`src/rtl/hspi_receiver_pkt.sv`:
```
// hspi_receiver_pkt
//   Receive endpoint of the HSPI packet link. Accepts one header word,
//   PAYLOAD_LEN payload words and one CRC-32 word, streams the payload into a
//   downstream FIFO and reports per-packet status plus running counters.
//
// Ports
//   sys_clk, sys_rst        clock, asynchronous active-high reset
//   hrreq, hrvld, hrd       transmitter request, word valid, word data
//   hrrdy                   receiver ready
//   fifo_space              free words in the downstream FIFO
//   fifo_wr_en/_data        payload write strobe and word
//   pkt_done                one-cycle pulse per completed or aborted packet
//   pkt_crc_ok/_hdr_err/_seq_err/_abort/_seq   status, valid with pkt_done
//   pkt_ok_cnt/pkt_err_cnt  wrapping clean / errored packet counters
module hspi_receiver_pkt #(
  parameter int unsigned PAYLOAD_LEN = 1024,
  parameter int unsigned TIMEOUT_CYC = 4096
) (
  input  logic        sys_clk,
  input  logic        sys_rst,
  input  logic        hrreq,
  output logic        hrrdy,
  input  logic        hrvld,
  input  logic [31:0] hrd,
  input  logic [15:0] fifo_space,
  output logic        fifo_wr_en,
  output logic [31:0] fifo_wr_data,
  output logic        pkt_done,
  output logic        pkt_crc_ok,
  output logic        pkt_hdr_err,
  output logic        pkt_seq_err,
  output logic        pkt_abort,
  output logic [3:0]  pkt_seq,
  output logic [15:0] pkt_ok_cnt,
  output logic [15:0] pkt_err_cnt
);

  localparam int unsigned CW = (PAYLOAD_LEN > 1) ? $clog2(PAYLOAD_LEN) : 1;
  localparam int unsigned TW = $clog2(TIMEOUT_CYC + 1);
  localparam logic [CW-1:0] LAST_WORD = CW'(PAYLOAD_LEN - 1);
  localparam logic [TW-1:0] LAST_IDLE = TW'(TIMEOUT_CYC - 1);
  localparam logic [25:0]   HDR_MAGIC = 26'h0a5a5a5;
  localparam logic [31:0]   CRC_POLY  = 32'h04C11DB7;

  typedef enum logic [2:0] {IDLE, HEADER, PAYLOAD, CRC, DONE} state_t;

  function automatic logic [31:0] bitrev32(input logic [31:0] d);
    logic [31:0] r;
    for (int unsigned i = 0; i < 32; i++) r[i] = d[31 - i];
    return r;
  endfunction

  // MSB-first CRC-32 over one 32-bit word.
  function automatic logic [31:0] crc32_32b(input logic [31:0] crc, input logic [31:0] data);
    logic [31:0] c;
    logic        fb;
    c = crc;
    for (int unsigned i = 0; i < 32; i++) begin
      fb = c[31] ^ data[31 - i];
      c  = {c[30:0], 1'b0} ^ (fb ? CRC_POLY : '0);
    end
    return c;
  endfunction

  state_t          state;
  logic            hrreq_q, hrvld_q;
  logic [31:0]     hrd_q;
  logic [31:0]     crc_reg;
  logic [CW-1:0]   word_cnt;
  logic [TW-1:0]   idle_cnt;
  logic [3:0]      expected_seq, seq_r;
  logic            hdr_err_r, seq_err_r;
  logic            wr_pend;
  logic [31:0]     wr_data_pend;
  // Completion pipeline: decision -> stage 2 -> pkt_done (CRC settle + compare).
  logic            fin1, fin2;
  logic            fin_crc_ok1, fin_crc_ok2, fin_abort1, fin_abort2;
  logic            timeout, crc_match;

  assign timeout   = !hrvld_q && (idle_cnt == LAST_IDLE);
  assign crc_match = (hrd_q == ~bitrev32(crc_reg));

  always_ff @(posedge sys_clk or posedge sys_rst) begin
    if (sys_rst) begin
      state        <= IDLE;
      hrreq_q      <= 1'b0;
      hrvld_q      <= 1'b0;
      hrd_q        <= '0;
      crc_reg      <= '1;
      word_cnt     <= '0;
      idle_cnt     <= '0;
      expected_seq <= '0;
      seq_r        <= '0;
      hdr_err_r    <= 1'b0;
      seq_err_r    <= 1'b0;
      wr_pend      <= 1'b0;
      wr_data_pend <= '0;
      fin1         <= 1'b0;
      fin2         <= 1'b0;
      fin_crc_ok1  <= 1'b0;
      fin_crc_ok2  <= 1'b0;
      fin_abort1   <= 1'b0;
      fin_abort2   <= 1'b0;
      hrrdy        <= 1'b0;
      fifo_wr_en   <= 1'b0;
      fifo_wr_data <= '0;
      pkt_done     <= 1'b0;
      pkt_crc_ok   <= 1'b0;
      pkt_hdr_err  <= 1'b0;
      pkt_seq_err  <= 1'b0;
      pkt_abort    <= 1'b0;
      pkt_seq      <= '0;
      pkt_ok_cnt   <= '0;
      pkt_err_cnt  <= '0;
    end else begin
      hrreq_q <= hrreq;
      hrvld_q <= hrvld;
      hrd_q   <= hrd;

      wr_pend      <= 1'b0;
      fifo_wr_en   <= wr_pend;
      fifo_wr_data <= wr_data_pend;

      fin1        <= 1'b0;
      fin2        <= fin1;
      fin_crc_ok2 <= fin_crc_ok1;
      fin_abort2  <= fin_abort1;
      pkt_done    <= fin2;

      if (fin2) begin
        hrrdy       <= 1'b0;
        pkt_crc_ok  <= fin_crc_ok2;
        pkt_abort   <= fin_abort2;
        pkt_hdr_err <= hdr_err_r;
        pkt_seq_err <= seq_err_r;
        pkt_seq     <= seq_r;
        // Resync to the received seq even after a seq error; aborts leave it alone.
        if (!fin_abort2) expected_seq <= seq_r + 4'd1;
        if (fin_crc_ok2 && !hdr_err_r && !seq_err_r && !fin_abort2)
          pkt_ok_cnt <= pkt_ok_cnt + 16'd1;
        else
          pkt_err_cnt <= pkt_err_cnt + 16'd1;
      end

      unique case (state)
        IDLE: begin
          crc_reg  <= '1;
          word_cnt <= '0;
          idle_cnt <= '0;
          if (hrreq_q && (32'(fifo_space) >= PAYLOAD_LEN)) begin
            state     <= HEADER;
            hrrdy     <= 1'b1;
            hdr_err_r <= 1'b0;
            seq_err_r <= 1'b0;
            seq_r     <= '0;
          end
        end
        HEADER, PAYLOAD, CRC: begin
          idle_cnt <= hrvld_q ? '0 : idle_cnt + 1'b1;
          // A CRC word arriving together with the hrreq drop still completes.
          if (state == CRC && hrvld_q) begin
            fin1        <= 1'b1;
            fin_crc_ok1 <= crc_match;
            fin_abort1  <= 1'b0;
            state       <= DONE;
          end else if (!hrreq_q || timeout) begin
            fin1        <= 1'b1;
            fin_crc_ok1 <= 1'b0;
            fin_abort1  <= 1'b1;
            state       <= DONE;
          end else if (hrvld_q) begin
            crc_reg <= crc32_32b(crc_reg, bitrev32(hrd_q));
            if (state == HEADER) begin
              hdr_err_r <= (hrd_q[31:30] != 2'b11) || (hrd_q[25:0] != HDR_MAGIC);
              seq_err_r <= (hrd_q[29:26] != expected_seq);
              seq_r     <= hrd_q[29:26];
              state     <= PAYLOAD;
            end else begin
              wr_pend      <= 1'b1;
              wr_data_pend <= hrd_q;
              if (word_cnt == LAST_WORD) begin
                word_cnt <= '0;
                state    <= CRC;
              end else begin
                word_cnt <= word_cnt + 1'b1;
              end
            end
          end
        end
        DONE: begin
          // Hold until the status has been published so hrrdy cannot re-rise early.
          if (!hrreq_q && !fin1 && !fin2) state <= IDLE;
        end
        default: state <= IDLE;
      endcase
    end
  end

endmodule

```
`config.mk`:
```
export PLATFORM = ihp-sg13g2
export DESIGN_NAME = hspi_receiver_pkt
export DESIGN_NICKNAME = d
export VERILOG_FILES = /design/src/rtl/hspi_receiver_pkt.sv
export SDC_FILE = /design/constraint.sdc
export NUM_CORES = 1
export LEC_CHECK = 0
export ABC_AREA = 0
export BUFFER_PORTS_ARGS = -buffer_cell sg13g2_buf_2
export CAP_MARGIN = 20
export CORE_ASPECT_RATIO = 0.7
export CORE_MARGIN = 17
export CORE_UTILIZATION = 53
export DETAILED_ROUTE_END_ITERATION = 10
export PLACE_DENSITY = 0.76
export RECOVER_POWER = 25
export SLEW_MARGIN = 30
export SYNTH_ARGS = -nofsm -noshare
export SYNTH_HDL_FRONTEND = slang
export SYNTH_SLANG_ARGS = --single-unit
```
`constraint.sdc`:
```
create_clock -name sys_clk -period 5.12 [get_ports sys_clk]
set_clock_uncertainty 0.05 [all_clocks]
set_input_delay 1.024 -clock sys_clk [delete_from_list [all_inputs] [get_ports sys_clk]]
set_output_delay 1.024 -clock sys_clk [all_outputs]
set_load 0.02 [all_outputs]
```
# == After elaboration in Yosys (flattened, before gate mapping) ==
# Index checks and enable logic that the tools add are counted.
# word_totals
inputBits,52
out_inout_bits,75
ff_bits,216
word_cells,239
# op_classes
n_bitwise,70
n_lt_le_gt_ge,1
reduce_logical,30
eq_ne,19
addsub,5
muxes,84
# ops
cell,count
XOR 32 x 27 -> 32 bit,32
2-to-1 mux 27 bit,32
2-to-1 mux 32 bit,3
one-hot mux 32 bit (2 select lines),1
2-to-1 mux 10 bit,5
"adder 16 x 1 -> 16 bit, second input constant",2
== test 32 bit,1
inverter 32 bit,1
XOR 1 bit,32
"inequality test 26 x 24 -> 1 bit, second input constant",1
one-hot mux 13 bit (2 select lines),1
2-to-1 mux 1 bit,24
2-to-1 mux 3 bit,7
2-to-1 mux 4 bit,5
one-hot mux 10 bit (2 select lines),1
">= comparator 16 x 11 -> 1 bit, second input constant",1
"inequality test 2 bit, second input constant",8
"adder 13 x 1 -> 13 bit, second input constant",1
"== test 13 x 12 -> 1 bit, second input constant",1
2-to-1 mux 13 bit,1
"adder 10 x 1 -> 10 bit, second input constant",1
"== test 10 bit, second input constant",1
AND reduction 5 bit,2
one-hot mux 3 bit (3 select lines),1
19 further kinds,44

# == Depth between registers and ports, before layout ==
# Gate-level depths: netlist (run 1).
# logic_depth
depth_word,100
depth_mapped,15
ltp_nobuf,12

# == Worst setup path before layout (run 1) ==
# Ideal clock, no wire load.
# synth_path
path_type,register to register
start,register hrd_q[5]
end,register crc_reg[3]
stages_incl_launch_ff,12
t_required_ps,4944
n_path_buf,0
setup_time_ps,126
period_less_slack_ps,2805
path_slack_ps,2315
arrival_time_ps,2629
cell_sequence,dfrbpq_1 xnor2_1 xnor2_1 xnor2_1 xnor2_1 xnor2_1 xnor2_1 xor2_1 xor2_1 xor2_1 xor2_1 o21ai_1
# synth_between
elab_chain_len,41
elab_cells_between_ends,53
classes_between,mux (15); bitwise (38)
# synth_rtl
item,line,text
"start, declared",67,logic [31:0] hrd_q;
"start signal, assigned",118,hrd_q <= hrd;
XOR 1 bit (*),59,fb = c[31] ^ data[31 - i];
2-to-1 mux 27 bit (*),60,"c = {c[30:0], 1'b0} ^ (fb ? CRC_POLY : '0);"
XOR 32 x 27 -> 32 bit (*) (6 in a row),60,
XOR 1 bit,59,
2-to-1 mux 27 bit,60,
XOR 32 x 27 -> 32 bit (*) (6 in a row),60,
XOR 1 bit,59,
2-to-1 mux 27 bit,60,
(+8 left out),-,
XOR 32 x 27 -> 32 bit (*) (6 in a row),60,
XOR 1 bit,59,
2-to-1 mux 27 bit,60,
XOR 32 x 27 -> 32 bit (*) (3 in a row),60,
2-to-1 mux 32 bit (*),171,end else if (hrvld_q) begin
2-to-1 mux 32 bit (*),166,end else if (!hrreq_q || timeout) begin
2-to-1 mux 32 bit (*),161,if (state == CRC && hrvld_q) begin
one-hot mux 32 bit (2 select lines) (*),145,unique case (state)
"end signal, assigned",172,"crc_reg <= crc32_32b(crc_reg, bitrev32(hrd_q));"
"end, declared",68,logic [31:0] crc_reg;
# Mark *: on every way between the ends. The rest lies on a longest branch, timed or not. The select of a mux whose other input is x is not followed.
# A chain may end at the register's enable or synchronous reset.

# == Worst setup path in the final report (run 1) ==
# layout_path
start,register hrd_q[4]
end,register crc_reg[4]
# layout_between
elab_chain_len,42
elab_cells_between_ends,58
classes_between,mux (17); bitwise (41)
# layout_rtl
item,line
XOR 1 bit (*),59
2-to-1 mux 27 bit (*),60
XOR 32 x 27 -> 32 bit (*) (6 in a row),60
XOR 1 bit / XOR 32 x 27 -> 32 bit (equally long branches),"59, 60"
2-to-1 mux 27 bit / XOR 32 x 27 -> 32 bit (equally long branches),60
XOR 32 x 27 -> 32 bit (*) (6 in a row),60
XOR 1 bit / XOR 32 x 27 -> 32 bit (equally long branches),"59, 60"
2-to-1 mux 27 bit / XOR 32 x 27 -> 32 bit (equally long branches),60
(+8 left out),-
XOR 32 x 27 -> 32 bit (*) (6 in a row),60
XOR 1 bit / XOR 32 x 27 -> 32 bit (equally long branches),"59, 60"
2-to-1 mux 27 bit / XOR 32 x 27 -> 32 bit (equally long branches),60
XOR 32 x 27 -> 32 bit (*) (4 in a row),60
2-to-1 mux 32 bit (*),171
2-to-1 mux 32 bit (*),166
2-to-1 mux 32 bit (*),161
one-hot mux 32 bit (2 select lines) (*),145
# Marks and branches as above.

==> flow_summary.json, run 1 <==
{
  "status": "complete, no violations",
  "path_cells": "xnor2_1, xnor2_1, xnor2_1, xnor2_1, xor2_1, xnor2_1, xor2_1, xor2_1, xor2_1, xnor2_1, o21ai_1",
  "cp.required_ps": 5230,
  "drv_slew": 0,
  "mostFrequentLayoutCells": "xnor2_1, dfrbpq_1, buf_2, nand2_1, o21ai_1",
  "fin_nets": 1171,
  "postCtsSetupRepairBufs": 0,
  "fill_cells": 1649,
  "dieArea_um2": 50700,
  "synth-main-ff-cell": "dfrbpq_1",
  "diodes": 0,
  "core_um2": 35300,
  "top_layer": "Metal5",
  "cp_slowest_stage_delay_ps": 500,
  "fin_crit_sh_pct": 75.5,
  "arrival_ps": 3980,
  "htreeDepth": 2,
  "hold_path_class": "reg -> reg",
  "rsz0062_at_grt": "no",
  "ys_ff_latch": 216,
  "timing.fmax_mhz": 259,
  "cts_hold_buf": 0,
  "insertion_delay_ps": 300,
  "cts_inserted_buffers": 32,
  "clk_pin_slew_worst_paths_ps": 30,
  "drv_fanout": 0,
  "finalHoldViolCount": 0,
  "mostFrequentLayoutCell": "xnor2_1",
  "min_period_ps": 3870,
  "synth_cell_types": 27,
  "route.detailed.drc": 0,
  "drive_above_1_share_pct": 12.6,
  "path_buf_inv": 0,
  "post_cts_resized": 0,
  "crit_type": "reg -> reg",
  "path_delay_family": "XOR/XNOR gates",
  "first_iter_violations": 246,
  "die_w_um": 262,
  "wire_per_inst_um": 30.6,
  "syn_avg_cell_area_um2": 20.3,
  "cts_tree": "built",
  "yosys_warnings": 1,
  "cap_violations": 0,
  "critPathMaxFanout": 7,
  "wl_metal4_um": 380,
  "setup_violations": 0,
  "place_ws_ps": 1380,
  "via_per_inst": 6.12,
  "die_y_um": 194,
  "antenna_found_initial": 0,
  "synth_fp_nets": 1004,
  "path_common_cell": "xnor2_1",
  "ios": 127,
  "initial_core_util_pct": 54.7,
  "taps": 0,
  "io_buffers": 116,
  "cp_slowest_cell": "xnor2_1",
  "end_kind": "flop",
  "tightest_slew_ps": 557,
  "wirelength_um": 34200,
  "grt_pass1_wl_um": 52600,
  "cts-root-buf": "buf_8",
  "fp-row-count": 41,
  "seq_area_frac_synth_pct": 54.8,
  "areaGrowthSynthToFinish_pct": 13.1,
  "track_usage_pct": 8.81,
  "slew-limit-headroom_pct": 77.8,
  "netlist_area_um2": 19300,
  "ant_nets": 0,
  "setup_ws_ps": 1250,
  "clkSinkCount": 216,
  "grt_pass1_vias": 7473,
  "wl_metal3_um": 17700,
  "drtPass1Iterations": 4,
  "grt_start_max_net_pins": 9,
  "syn-instance-count": 952,
  "fin_setup_tns_ps": 0,
  "gp_congestion": 0.512,
  "cts_buffer_depth": 3,
  "startpoint_type": "flop",
  "metal2Wirelength_um": 16100,
  "gr-total-overflow": 0,
  "dr_total_vias": 6837,
  "post-dp-hpwl_um": 26900
}
==> through the flow <==
stage | utilization [%] | cell area [um2] | cells | hold slack (ps)
6_report | 61.9 | 21800 | 1118 | 142
3_5_place_dp | 58.0 | 20500 | 1085 | 137
4_1_cts | 62.0 | 21800 | 1118 | 144
3_3_place_gp | 58.0 | 20500 | 1085 | 136
2_1_floorplan | - | 19300 | 952 | 134
5_1_grt | 61.9 | 21800 | 1118 | 145
==> synth_stat cells (all sizes together), types with 11 or more instances <==
| cell | count | area [um2] |
|---|---|---|
| mux2 | 42 | 764 |
| nand2 | 86 | 624 |
| xnor2 | 266 | 3860 |
| nand2b | 11 | 99.8 |
| xor2 | 76 | 1100 |
| o21ai | 80 | 726 |
| inv | 19 | 103 |
| nand3 | 19 | 172 |
| nor2 | 20 | 145 |
| dfrbpq | 216 | 10600 |
| buf | 42 | 321 |
| nand4 | 17 | 185 |
==> area by class of cell <==
cell class                 instances  area, um2  share of cell area [%]
sequential                       216      10600                    48.5
multi-input combinational        675       8290                    38.0
timing repair buffer             175       1460                    6.71
clock buffer                      33       1390                    6.36
inverter                          19        103                   0.474
==> final timing paths <==
| path | from | to | slack [ps] | cells past startpoint |
|---|---|---|---|---|
| min reg2reg | wr_pend$_DFF_PP0_ | fifo_wr_en$_DFF_PP0_ | 140 | 0 |
| max | hrd_q[4]$_DFF_PP0_ | crc_reg[4]$_DFFE_PP1P_ | 1250 | 11 |
| max reg2reg | hrd_q[4]$_DFF_PP0_ | crc_reg[4]$_DFFE_PP1P_ | 1250 | 11 |
| max in group asynchronous | sys_rst | wr_data_pend[25]$_DFFE_PP0P_ | 2870 | 7 |
| min | wr_pend$_DFF_PP0_ | fifo_wr_en$_DFF_PP0_ | 140 | 0 |
| min in group asynchronous | sys_rst | hrd_q[0]$_DFF_PP0_ | 1110 | 3 |
==> cells by family (layout without fill, tap and decap cells) <==
logic type             count (synthesis)  count (layout)  share of synthesized area (%)
flip-flops                           216             216                           54.8
multiplexers                          42              42                           3.96
AND/OR/NAND/NOR                      191             191                           8.40
AO/OA/AOI/OAI                        100             100                           4.89
buffers and inverters                 61             227                           2.20
XOR/XNOR                             342             342                           25.7
==> layer usage <==
layer   up-vias  GRT usage, %
Metal1     3612             -
Metal2     3166          18.9
Metal3       55          16.5
Metal4        4             0
Metal5        -             0
Power of run 1 is left out: the tool's default activity adds up to more than one toggle a clock period on the data nets, which glitch-free logic cannot reach.
==> inputs of run 2 (changes only) <==
CORE_UTILIZATION = 58   (was 53)
PLACE_DENSITY = 0.79   (was 0.76)
clock period = 3.75 ns   (was 5.12 ns; I/O delays follow)
==> flow_summary.json, run 2 (synthesis gave the netlist of run 1 again) <==
{
  "wire_per_inst_um": 30.4,
  "track_usage_pct": 9.85,
  "clk_pin_slew_worst_paths_ps": 30,
  "crit_type": "reg -> reg",
  "hold_depth": 0,
  "wl_metal4_um": 354,
  "clkSinkCount": 216,
  "ant_nets": 0,
  "core_um2": 32100,
  "ff2ff_setup_slack_ps": 470,
  "wl_metal3_um": 18300,
  "post_cts_resized": 0,
  "die_y_um": 187,
  "post-place-cells": 1118,
  "areaGrowthSynthToFinish_pct": 14.3,
  "finalHoldViolCount": 0,
  "diodes": 0,
  "slew-limit-headroom_pct": 78.7,
  "fp-row-count": 39,
  "taps": 0,
  "min_to": "fin2$_DFF_PP0_",
  "min_period_ps": 3280,
  "startpoint_type": "flop",
  "cp.required_ps": 3860,
  "setup_violations": 0,
  "worstRegToRegCells": 11,
  "route.detailed.drc": 0,
  "grt_pass1_wl_um": 54300,
  "gp_congestion": 0.531,
  "io_buffers": 116,
  "rr_endpoint": "crc_reg[24]$_DFFE_PP1P_",
  "rsz0062_at_grt": "no",
  "die_w_um": 252,
  "cap_violations": 0,
  "cts_inserted_buffers": 32,
  "fin_nets": 1204,
  "insertion_delay_ps": 300,
  "stdcell_count": 1151,
  "r2r-start": "hrd_q[5]$_DFF_PP0_",
  "grt_start_max_net_pins": 9,
  "mostFrequentLayoutCells": "xnor2_1, dfrbpq_1, buf_1, buf_2, nand2_1",
  "drive_above_1_share_pct": 11.9,
  "dieArea_um2": 47000,
  "worstHoldStart": "fin1$_DFF_PP0_",
  "grt_pass1_vias": 7662,
  "cts_buffer_depth": 3,
  "cts-root-buf": "buf_8",
  "critPathMaxFanout": 6,
  "gr-total-overflow": 0,
  "end_kind": "flop",
  "antenna_found_initial": 0,
  "metal2Wirelength_um": 16300,
  "hold_path_class": "reg -> reg",
  "drv_slew": 0,
  "mostFrequentLayoutCell": "xnor2_1",
  "initial_core_util_pct": 60.2,
  "htreeDepth": 2,
  "wirelength_um": 35000,
  "drtPass1Iterations": 4,
  "status": "complete, no violations",
  "ios": 127,
  "first_iter_violations": 308,
  "drv_fanout": 0,
  "timing.fmax_mhz": 305,
  "arrival_ps": 3390,
  "post-dp-hpwl_um": 27700,
  "fin_setup_tns_ps": 0,
  "via_per_inst": 6.07,
  "cts_hold_buf": 0,
  "cts_tree": "built",
  "postCtsSetupRepairBufs": 0,
  "dr_total_vias": 6988,
  "tightest_slew_ps": 534,
  "fin_crit_sh_pct": 87.6
}
-- run 2: changes by cell type in the layout (fill, tap and decap cells not counted) --
| cell | before | now |
|---|---|---|
| buf_2 | 107 | 103 |
| buf_1 | 68 | 105 |
-- run 2: worst max-delay path by stage --
stage	start	end	slack (ps)	cells past startpoint
after floorplan	sys_rst	crc_reg[0]$_DFFE_PP1P_	890	1
after global placement	hrd_q[5]$_DFF_PP0_	crc_reg[24]$_DFFE_PP1P_	590	11
after detailed placement	hrd_q[5]$_DFF_PP0_	crc_reg[24]$_DFFE_PP1P_	550	11
after CTS	hrd_q[5]$_DFF_PP0_	crc_reg[24]$_DFFE_PP1P_	520	11
after global routing	hrd_q[5]$_DFF_PP0_	crc_reg[4]$_DFFE_PP1P_	180	12
final	hrd_q[5]$_DFF_PP0_	crc_reg[24]$_DFFE_PP1P_	470	11
-- run 2: area by class of cell --
type	count	area (um2)
Inverter	19	103
Multi-Input combinational cell	675	8290
Fill cell	1413	9990
Clock buffer	33	1390
Timing Repair Buffer	208	1700
Sequential cell	216	10600
-- run 2: critical path, cell delays in order, from the launching register on --
cell,delay (ps)
dfrbpq_1,220
xnor2_1,350
xor2_1,210
xnor2_1,330
xor2_1,190
xnor2_1,240
xnor2_1,410
xor2_1,240
xor2_1,250
xor2_1,370
xnor2_1,190
o21ai_1,100
-- run 2: metrics by stage --
| stage | utilization, % | setup WS [ps] | cell area [um2] | hold WS (ps) |
|---|---|---|---|---|
| floorplan | - | 887 | 19300 | 134 |
| global placement | 64.6 | 592 | 20700 | 137 |
| detailed placement | 64.6 | 551 | 20700 | 145 |
| CTS | 68.9 | 519 | 22100 | 153 |
| global route | 68.8 | 178 | 22100 | 158 |
| finish | 68.8 | 466 | 22100 | 151 |
-- run 2: per-layer routing --
| layer | global-route usage [%] | vias up | part of all wire (%) |
|---|---|---|---|
| Metal1 | - | 3670 | - |
| Metal2 | 21.1 | 3257 | 46 |
| Metal3 | 18.5 | 59 | 52 |
| Metal4 | 0 | 2 | 1.0 |
| Metal5 | 0.0722 | - | 0.21 |
Power of run 2 is left out for the same reason.
==> inputs of run 3 (changes only) <==
PLACE_DENSITY = unset   (was 0.79)
PLACE_DENSITY_LB_ADDON = 0.1   (was unset)
==> flow_summary.json, run 3 (synthesis gave the netlist of run 1 again) <==
{
  "critPathMaxFanout": 6,
  "cts-root-buf": "buf_8",
  "path_cells": "xnor2_1, xnor2_1, xnor2_1, xnor2_1, xnor2_1, xnor2_1, xor2_1, xor2_1, xor2_1, xor2_1, o21ai_1",
  "finalHoldViolCount": 0,
  "cts_tree": "built",
  "cap_violations": 0,
  "gp_congestion": 0.538,
  "dieArea_um2": 47000,
  "cts_inserted_buffers": 32,
  "grt_pass1_wl_um": 53700,
  "drv_fanout": 0,
  "rsz0062_at_grt": "no",
  "grt_pass1_vias": 7590,
  "cp_slowest_stage_delay_ps": 470,
  "tightest_slew_ps": 494,
  "clk_pin_slew_worst_paths_ps": 30,
  "cts_hold_buf": 0,
  "via_per_inst": 5.92,
  "wirelength_um": 34700,
  "cp_slowest_cell": "xnor2_1",
  "mostFrequentLayoutCell": "xnor2_1",
  "crit_type": "reg -> reg",
  "insertion_delay_ps": 310,
  "path_delay_family": "XOR/XNOR gates",
  "io_buffers": 116,
  "drive_above_1_share_pct": 12.0,
  "grt_start_max_net_pins": 9,
  "post_cts_resized": 0,
  "path_buf_inv": 0,
  "diodes": 0,
  "fp-row-count": 39,
  "gr-total-overflow": 0,
  "die_w_um": 252,
  "min_period_ps": 3300,
  "stdcell_count": 1151,
  "dr_total_vias": 6811,
  "initial_core_util_pct": 60.2,
  "htreeDepth": 2,
  "post-place-cells": 1118,
  "cts_buffer_depth": 3,
  "taps": 0,
  "first_iter_violations": 276,
  "fin_crit_sh_pct": 88.0,
  "cp.required_ps": 3880,
  "slew-limit-headroom_pct": 80.3,
  "areaGrowthSynthToFinish_pct": 14.3,
  "track_usage_pct": 9.81,
  "drv_slew": 0,
  "arrival_ps": 3430,
  "wire_per_inst_um": 30.2,
  "die_y_um": 187,
  "route.detailed.drc": 0,
  "path_common_cell": "xnor2_1",
  "clkSinkCount": 216,
  "ios": 127,
  "status": "complete, no violations",
  "drtPass1Iterations": 4,
  "post-dp-hpwl_um": 27400,
  "core_um2": 32100,
  "ant_nets": 0,
  "postCtsSetupRepairBufs": 0,
  "hold_path_class": "reg -> reg",
  "end_kind": "flop",
  "fin_setup_tns_ps": 0,
  "setup_violations": 0,
  "startpoint_type": "flop",
  "fin_nets": 1204,
  "timing.fmax_mhz": 303,
  "mostFrequentLayoutCells": "xnor2_1, dfrbpq_1, buf_2, buf_1, nand2_1",
  "antenna_found_initial": 0
}
==> run 3: changes by cell type in the layout (fill, tap and decap cells not counted) <==
cell,previous run,this run
buf_1,105,104
buf_2,103,104
==> run 3: path summary, 6_finish.rpt <==
check                                       start                      endpoint  slack, ps  cells after the start
max in group asynchronous                 sys_rst    fifo_wr_data[18]$_DFF_PP0_       1960                      6
min in group asynchronous                 sys_rst  wr_data_pend[26]$_DFFE_PP0P_        730                      2
hold reg to reg            fin_abort1$_DFFE_PP0P_          fin_abort2$_DFF_PP0_        160                      0
hold / removal             fin_abort1$_DFFE_PP0P_          fin_abort2$_DFF_PP0_        160                      0
setup reg to reg               hrd_q[5]$_DFF_PP0_        crc_reg[3]$_DFFE_PP1P_        450                     11
setup / recovery               hrd_q[5]$_DFF_PP0_        crc_reg[3]$_DFFE_PP1P_        450                     11
==> run 3: cell type report <==
class / instances / area (um2)
sequential: 216 / 10600
fill: 1425 / 9990
multi-input combinational: 675 / 8290
timing repair buffer: 208 / 1700
clock buffer: 33 / 1390
inverter: 19 / 103
==> run 3: metrics by stage <==
| step | utilization (%) | cell area (um2) | setup WS [ps] | hold slack (ps) |
|---|---|---|---|---|
| 2_1_floorplan | - | 19300 | 887 | 134 |
| 3_3_place_gp | 64.6 | 20700 | 611 | 137 |
| 3_5_place_dp | 64.6 | 20700 | 553 | 136 |
| 4_1_cts | 68.9 | 22100 | 496 | 156 |
| 5_1_grt | 68.8 | 22100 | 199 | 159 |
| 6_report | 68.8 | 22100 | 448 | 156 |
==> run 3: routing by layer <==
| metal | wire length (um) | GRT usage (%) | vias up |
|---|---|---|---|
| Metal1 | - | - | 3669 |
| Metal2 | 16400 | 21.0 | 3095 |
| Metal3 | 18100 | 18.5 | 47 |
| Metal4 | 281 | 0 | 0 |
| Metal5 | 0 | 0 | - |
==> run 3: worst register-to-register path, stage by stage (launching register included) <==
cell and delay (ps):
dfrbpq_1 200, xnor2_1 340, xnor2_1 470, xnor2_1 360, xnor2_1 170, xnor2_1 220
xnor2_1 190, xor2_1 200, xor2_1 250, xor2_1 410, xor2_1 240, o21ai_1 90
Power of run 3 is left out for the same reason.
